**src/rtl/pkt_frame_arbiter.sv**
```systemverilog
// Two-requester whole-packet arbiter with round-robin fairness,
// max-length truncation and stray-beat draining while idle.
module pkt_frame_arbiter #(
  parameter int DATA_W    = 8,
  parameter int MAX_BEATS = 16,
  parameter int CNT_W     = 8
) (
  input  logic              clock,
  input  logic              reset,
  input  logic              req0_valid,
  input  logic              req0_head,
  input  logic              req0_tail,
  input  logic [DATA_W-1:0] req0_data,
  output logic              req0_ready,
  input  logic              req1_valid,
  input  logic              req1_head,
  input  logic              req1_tail,
  input  logic [DATA_W-1:0] req1_data,
  output logic              req1_ready,
  output logic              out_valid,
  output logic              out_head,
  output logic              out_tail,
  output logic [DATA_W-1:0] out_data,
  output logic [1:0]        gnt,
  output logic              abort,
  output logic [CNT_W-1:0]  drop_cnt
);

  typedef enum logic [1:0] {
    IDLE,
    XFER0,
    XFER1
  } state_t;

  localparam logic [7:0] LAST = 8'(MAX_BEATS - 1);

  state_t            state;
  state_t            state_nx;
  logic              last_gnt;
  logic              last_gnt_nx;
  logic [7:0]        cnt;
  logic [7:0]        cnt_nx;
  logic              cand0;
  logic              cand1;
  logic              win0;
  logic              win1;
  logic              stray0;
  logic              stray1;
  logic              fwd;
  logic              fwd_head;
  logic              fwd_tail;
  logic [DATA_W-1:0] fwd_data;
  logic              trunc;
  logic [CNT_W:0]    drop_sum;

  assign cand0 = req0_valid & req0_head;
  assign cand1 = req1_valid & req1_head;
  assign gnt   = {state == XFER1, state == XFER0};

  always_comb begin
    state_nx    = state;
    last_gnt_nx = last_gnt;
    cnt_nx      = cnt;
    req0_ready  = 1'b0;
    req1_ready  = 1'b0;
    win0        = 1'b0;
    win1        = 1'b0;
    stray0      = 1'b0;
    stray1      = 1'b0;
    fwd         = 1'b0;
    fwd_head    = 1'b0;
    fwd_tail    = 1'b0;
    fwd_data    = '0;
    trunc       = 1'b0;
    unique case (state)
      IDLE: begin
        // last_gnt holds the previous winner; the other side wins a tie
        win0       = cand0 & (~cand1 | last_gnt);
        win1       = cand1 & (~cand0 | ~last_gnt);
        stray0     = req0_valid & ~req0_head;
        stray1     = req1_valid & ~req1_head;
        req0_ready = win0 | stray0;
        req1_ready = win1 | stray1;
        if (win0) begin
          fwd         = 1'b1;
          fwd_head    = 1'b1;
          fwd_tail    = req0_tail;
          fwd_data    = req0_data;
          last_gnt_nx = 1'b0;
          cnt_nx      = 8'd1;
          if (!req0_tail) state_nx = XFER0;
        end else if (win1) begin
          fwd         = 1'b1;
          fwd_head    = 1'b1;
          fwd_tail    = req1_tail;
          fwd_data    = req1_data;
          last_gnt_nx = 1'b1;
          cnt_nx      = 8'd1;
          if (!req1_tail) state_nx = XFER1;
        end
      end
      XFER0: begin
        req0_ready = 1'b1;
        if (req0_valid) begin
          fwd      = 1'b1;
          fwd_data = req0_data;
          trunc    = ~req0_tail & (cnt == LAST);
          fwd_tail = req0_tail | trunc;
          cnt_nx   = cnt + 8'd1;
          if (fwd_tail) state_nx = IDLE;
        end
      end
      XFER1: begin
        req1_ready = 1'b1;
        if (req1_valid) begin
          fwd      = 1'b1;
          fwd_data = req1_data;
          trunc    = ~req1_tail & (cnt == LAST);
          fwd_tail = req1_tail | trunc;
          cnt_nx   = cnt + 8'd1;
          if (fwd_tail) state_nx = IDLE;
        end
      end
      default: state_nx = IDLE;
    endcase
    if (!reset) begin
      req0_ready = 1'b0;
      req1_ready = 1'b0;
    end
  end

  assign drop_sum = {1'b0, drop_cnt}
                  + {{CNT_W{1'b0}}, stray0}
                  + {{CNT_W{1'b0}}, stray1};

  always_ff @(posedge clock) begin
    if (!reset) begin
      state     <= IDLE;
      last_gnt  <= 1'b1;
      cnt       <= '0;
      out_valid <= 1'b0;
      out_head  <= 1'b0;
      out_tail  <= 1'b0;
      out_data  <= '0;
      abort     <= 1'b0;
      drop_cnt  <= '0;
    end else begin
      state     <= state_nx;
      last_gnt  <= last_gnt_nx;
      cnt       <= cnt_nx;
      out_valid <= fwd;
      out_head  <= fwd_head;
      out_tail  <= fwd_tail;
      out_data  <= fwd_data;
      abort     <= trunc;
      drop_cnt  <= drop_sum[CNT_W] ? '1 : drop_sum[CNT_W-1:0];
    end
  end

endmodule

```
**config.mk**
```make
export PLATFORM = ihp-sg13g2
export DESIGN_NAME = pkt_frame_arbiter
export DESIGN_NICKNAME = d
export VERILOG_FILES = /design/src/rtl/pkt_frame_arbiter.sv
export SDC_FILE = /design/constraint.sdc
export NUM_CORES = 1
export LEC_CHECK = 0
export BUFFER_PORTS_ARGS = -buffer_cell sg13g2_buf_2
export CAP_MARGIN = 20
export CORE_ASPECT_RATIO = 1.75
export CORE_MARGIN = 24
export CORE_UTILIZATION = 35
export DETAILED_ROUTE_END_ITERATION = 10
export PLACE_DENSITY_LB_ADDON = 0.25
export RECOVER_POWER = 25
export SLEW_MARGIN = 20
export SYNTH_ARGS = -nofsm -noshare
export SYNTH_HDL_FRONTEND = slang
export SYNTH_SLANG_ARGS = --single-unit
```
**constraint.sdc**
```tcl
create_clock -name clock -period 3 [get_ports clock]
set_input_delay 0.15 -clock clock [delete_from_list [all_inputs] [get_ports clock]]
set_output_delay 0.15 -clock clock [all_outputs]
set_load 0.01 [all_outputs]
```
==> results.py, run 1 <==
metrics = {
    "run_status": {
        "outcome": "finished, final reports clean",
    },
    "sta": {
        "rsz0062_at_grt": "no",
        "tightest_slew_ps": 350,
        "relSlewSlack_pct": 86.0,
        "slew_viol_final": 0,
        "max_freq_mhz": 716,
        "fin_tns_setup_ps": 0,
        "setup_viol": 0,
        "drv_fanout": 0,
        "fin_skew_ps": 3.38,
        "period_share_pct": 46.5,
        "fin_crit_ps": 1400,
        "hold_viol_final": 0,
    },
    "clock_network": {
        "hold_buffers": 0,
        "cts_setup_buffers": 0,
        "clk_latency_ps": 220,
        "cts_tree": "done",
        "htreeDepth": 3,
        "cts_root_buf": "buf_4",
        "cts.clk_slew.worst_paths_ps": 40,
        "cts.sinks": 31,
        "cts.path.max_buffers": 2,
        "numCtsBuffers": 9,
        "cts_resized": 0,
    },
    "worst_setup_path": {
        "slowest_delay_ps": 200,
        "crit_start": "state[0]$_SDFFE_PN0P_",
        "endpoint_kind": "register",
        "path_cells": "buf_1 > or2_1 > a22oi_1 > buf_1 > buf_1 > nand3b_1 > mux2_1",
        "timing.rr.end": "cnt[5]$_SDFFE_PN0P_",
        "crit_required_ps": 3110,
        "slowest_stage": "dfrbpq_1",
        "cp_max_fo": 8,
        "path_common_cell": "buf_1",
        "path_class": "reg -> reg",
        "rr_worst_depth": 7,
        "arrival_ps": 1500,
        "reg2reg_setup_slack_ps": 1600,
        "cp-endpoint": "cnt[5]$_SDFFE_PN0P_",
        "startpoint_type": "register",
        "worstReg2RegStart": "state[0]$_SDFFE_PN0P_",
    },
    "pwr": {
        "pwr-share-comb_pct": 10.7,
        "power_density_nw_per_um2": 220,
        "p_int_mw": 0.726,
        "power_leakage_nw": 327,
        "irDropWorstVdd_mv": 1.42,
        "pwr-share-seq_pct": 66.3,
        "p_clk_share_pct": 23.0,
        "netSwitchingFraction_pct": 17.8,
        "p_switching_mw": 0.158,
    },
    "die": {
        "initial_core_util_pct": 36.4,
        "ios": 48,
        "die_w_um": 122,
        "num_rows": 33,
        "dieArea_um2": 21600,
        "tap_cells": 0,
        "die_h_um": 177,
        "core-area_um2": 9160,
    },
    "global_routing": {
        "grt_pass1_vias": 1682,
        "overflow": 0,
        "grt.busiest_layer": "Metal2",
        "grt.total_usage_pct": 4.89,
        "gr-usage-metal2_pct": 14.0,
        "grt_use_metal3_pct": 6.37,
        "grt_pass1_wl_mm": 11.0,
        "grt_use_metal4_pct": 0,
        "grt_antenna_before_repair": 0,
        "grt_max_degree": 9,
    },
    "route": {
        "wl_metal3_mm": 2.56,
        "first_iter_violations": 101,
        "drt-pass1-iter-count": 4,
        "vias": 1699,
        "post_drt_wl_per_cell_um": 23.2,
        "antenna_left": 0,
        "metal4_length_um": 257,
        "routed_via_density": 5.63,
        "drt-metal2-wl_mm": 4.21,
        "drc_errors": 0,
        "wl_mm": 7.02,
    },
    "finish": {
        "syn_to_final_growth_pct": 20.3,
        "mostFrequentLayoutCells": "34 x buf_2, 31 x dfrbpq_1, 31 x tiehi",
        "antenna_cells": 0,
        "drive_above_1_share_pct": 15.6,
        "nets": 327,
        "final_common_cell": "buf_2",
        "layout.cells.non_filler": 302,
    },
    "yosys": {
        "netlist_area_um2": 3340,
        "synth_area_per_cell_um2": 15.4,
        "synth.distinct_cells": 32,
        "ys_warn_count": 1,
        "synth_top_area_share_pct": 45.5,
        "synth-seq-area-share_pct": 45.5,
        "synth_area_leaders": "dfrbpq_1 46%, a21oi_1 4.9%, nor3_1 4.9%",
        "ys_seq_elements": 31,
        "synth_largest_area_cell": "dfrbpq_1",
        "syn_inst": 217,
    },
    "hold_path": {
        "hp-class": "in -> reg",
    },
    "job": {
        "max_cap_violations": 0,
    },
    "placed_design": {
        "dp_hpwl_mm": 5.65,
        "placedCellCount": 292,
        "io_buffers": 47,
        "place.gp.congestion": 0.479,
    },
}
[metal layers]
layer,vias up,part of all wire [%]
Metal1,928,-
Metal2,708,60
Metal3,63,36
Metal4,0,3.7
Metal5,-,0
[power by group through the flow]
stage | Clock [mW] | Combinational (mW) | Sequential [mW]
after global routing | 0.237 | 0.106 | 0.586
after floorplan | 0 | 0.0618 | 0.592
final | 0.204 | 0.0946 | 0.586
after CTS | 0.214 | 0.0970 | 0.585
after global placement | 0 | 0.0963 | 0.591
after detailed placement | 0 | 0.0967 | 0.591
[synth_stat cells]
master,count
nor4_1,4
tiehi,1
nand2_1,12
and2_1,6
nand3_1,7
nand4_1,4
buf_8,1
nor2_2,1
mux2_1,1
xnor2_1,2
dfrbpq_1,31
nor3_1,18
buf_1,3
buf_16,1
inv_1,18
nor2b_2,2
a221oi_1,4
nor2b_1,9
buf_2,6
a22oi_1,5
nand3b_1,5
o21ai_1,16
nand2b_1,4
or3_1,6
nor2_1,10
or2_1,4
and4_1,2
a21o_1,9
a21oi_2,1
and3_1,2
or4_1,4
a21oi_1,18
[worst min path at each step]
stage,from,endpoint,slack (ps),depth (start not counted)
floorplan,req1_tail,state[1]$_SDFFE_PN0P_,230,1
global placement,cnt[7]$_SDFFE_PN0P_,cnt[7]$_SDFFE_PN0P_,310,2
detailed placement,cnt[6]$_SDFFE_PN0P_,cnt[6]$_SDFFE_PN0P_,320,2
CTS,req1_tail,state[1]$_SDFFE_PN0P_,90,2
global route,req0_data[4],out_data[4]$_SDFF_PN0_,70,2
finish,req1_tail,state[1]$_SDFFE_PN0P_,110,2
[sequential cells by signal, summed over array words and instances (netlist names)]
signal     flops
cnt            8
drop_cnt       8
out_data       8
state          2
abort          1
last_gnt       1
out_head       1
out_tail       1
out_valid      1
[cell families after synthesis]
logic type	share of synthesized area, %
XOR/XNOR	0.870
AO/OA/AOI/OAI	16.5
other	0.218
multiplexers	0.544
AND/OR/NAND/NOR	29.1
flip-flops	45.5
buffers and inverters	7.29
[area by class of cell]
| cell class | count | area [µm²] |
|---|---|---|
| fillers | 614 | 5150 |
| multi-input cells | 156 | 1570 |
| flip-flops and latches | 31 | 1520 |
| repair buffers | 56 | 468 |
| tie cells | 31 | 225 |
| clock buffers | 9 | 131 |
| inverters | 18 | 98.0 |
| clock inverters | 1 | 5.44 |
[worst max-delay path, delay by kind of cell, from the launching register on]
family	cells	cell delay (ps)
buf+inv	3	480
mux	1	160
flops	1	200
compound gates	1	200
simple gates	2	240
[stage by stage]
step | power (mW) | area (µm²) | setup WS, ps | utilization [%] | hold WS, ps
floorplan | 0.654 | 3550 | 2030 | - | 231
global placement | 0.687 | 3900 | 1660 | 42.6 | 306
detailed placement | 0.688 | 3900 | 1630 | 42.6 | 325
CTS | 0.896 | 4040 | 1610 | 44.1 | 88.7
global route | 0.929 | 4010 | 1520 | 43.8 | 73.8
finish | 0.884 | 4010 | 1600 | 43.8 | 105
Note: power is estimated with default switching activity, not from simulation.
==> run 2, diff against run 1 <==
==> constraint.sdc (replaced) <==
create_clock -name clock -period 1.3 [get_ports clock]
set_input_delay 0.065 -clock clock [delete_from_list [all_inputs] [get_ports clock]]
set_output_delay 0.065 -clock clock [all_outputs]
set_load 0.01 [all_outputs]
==> results.py, run 2 (same netlist as run 1, synthesis figures left out) <==
metrics = {
    "route": {
        "wl_mm": 7.27,
        "drc_errors": 0,
        "first_iter_violations": 147,
        "drt-metal2-wl_mm": 4.49,
        "routed_via_density": 5.61,
        "antenna_left": 0,
        "metal4_length_um": 173,
        "vias": 1744,
        "wl_metal3_mm": 2.60,
        "drt-pass1-iter-count": 4,
        "post_drt_wl_per_cell_um": 23.4,
    },
    "placed_design": {
        "place.gp.congestion": 0.480,
        "placedCellCount": 300,
        "io_buffers": 47,
        "dp_hpwl_mm": 5.92,
        "pre_cts_slack_ps": 192,
    },
    "global_routing": {
        "grt_pass1_vias": 1699,
        "grt_antenna_before_repair": 0,
        "grt_pass1_wl_mm": 11.2,
        "overflow": 0,
        "grt.total_usage_pct": 4.93,
        "grt_max_degree": 9,
    },
    "die": {
        "die_h_um": 177,
        "core-area_um2": 9160,
        "tap_cells": 0,
        "die_w_um": 122,
        "num_rows": 33,
        "initial_core_util_pct": 36.4,
        "ios": 48,
        "dieArea_um2": 21600,
    },
    "finish": {
        "mostFrequentLayoutCells": "34 x buf_2, 31 x dfrbpq_1, 31 x tiehi",
        "fillCellCount": 604,
        "syn_to_final_growth_pct": 22.5,
        "layout.cells.non_filler": 311,
        "multi_input_area_um2": 1570,
        "antenna_cells": 0,
        "register_area_um2": 1520,
        "reg_top3": "cnt (8), drop_cnt (8), out_data (8)",
        "drive_above_1_share_pct": 15.1,
        "nets": 336,
        "final_common_cell": "buf_2",
    },
    "job": {
        "max_cap_violations": 0,
    },
    "pwr": {
        "power_density_nw_per_um2": 504,
        "irDropWorstVdd_mv": 9.74,
        "power_mw": 2.06,
        "power_leakage_nw": 325,
    },
    "sta": {
        "setup_viol": 0,
        "relSlewSlack_pct": 88.9,
        "slew_viol_final": 0,
        "fin_crit_ps": 1150,
        "drv_fanout": 0,
        "final.setup.worst_slack_ps": 154,
        "hold_viol_final": 0,
        "max_freq_mhz": 872,
        "period_share_pct": 88.2,
        "rsz0062_at_grt": "no",
        "fin_skew_ps": 4.73,
        "tightest_slew_ps": 279,
        "fin_tns_setup_ps": 0,
    },
    "worst_setup_path": {
        "crit_start": "state[0]$_SDFFE_PN0P_",
        "arrival_ps": 1240,
        "path_class": "reg -> reg",
        "worstReg2RegStart": "state[0]$_SDFFE_PN0P_",
        "cp_max_fo": 8,
        "startpoint_type": "register",
        "endpoint_kind": "register",
        "crit_required_ps": 1400,
    },
    "clock_network": {
        "cts.path.max_buffers": 2,
        "cts_setup_buffers": 0,
        "cts.sinks": 31,
        "hold_buffers": 0,
        "cts.clk_slew.worst_paths_ps": 40,
        "cts_root_buf": "buf_4",
        "cts_resized": 0,
        "htreeDepth": 3,
        "clk_latency_ps": 220,
        "cts_tree": "done",
        "numCtsBuffers": 9,
    },
    "hold_path": {
        "hp-class": "in -> reg",
        "hp-start": "req0_data[2]",
    },
    "run_status": {
        "outcome": "finished, final reports clean",
    },
}
## run 2: cell types whose count changed in the layout (fill, tap and decap cells not counted), sizes merged
cell / delta
buf: +8
dlygate4sd3: +1
## run 2: report_power, final
part           internal [mW]  switching [mW]
clock                  0.255           0.222
sequential              1.33          0.0193
combinational         0.0929           0.136
total                   1.68           0.377
## run 2: cell type report
type | instances | share of cell area (%)
clock buffer | 9 | 3.20
clock inverter | 1 | 0.133
inverter | 18 | 2.40
multi-input combinational | 156 | 38.3
sequential | 31 | 37.2
tie | 31 | 5.50
timing repair buffer | 65 | 13.3
## run 2: final timing paths
kind | end | slack, ps | depth (start not counted)
hold reg to reg | cnt[7]$_SDFFE_PN0P_ | 320 | 2
hold / removal | out_data[2]$_SDFF_PN0_ | 30 | 2
setup / recovery | cnt[0]$_SDFFE_PN0P_ | 150 | 7
setup reg to reg | cnt[0]$_SDFFE_PN0P_ | 150 | 7
## run 2: critical path, stage by stage (launching register included)
cell and delay (ps):
dfrbpq_1 250, buf_1 160, nor2b_1 50, a22oi_1 90, buf_1 170, buf_1 150, o21ai_1 90, a21oi_1 70
## run 2: layer usage
metal	vias up	share of wire, %	track usage (%)
Metal2	758	62	14.1
Metal4	2	2.4	0
Metal5	-	0.15	0
Metal1	949	-	-
Metal3	35	36	6.46
## run 2: stage by stage
stage	util, %	instance area (µm²)	hold slack (ps)
after floorplan	-	3550	146
after global placement	43.2	3960	245
after detailed placement	43.2	3960	242
after CTS	44.7	4100	4.15
after global routing	44.6	4090	0.981
final	44.6	4090	27.4
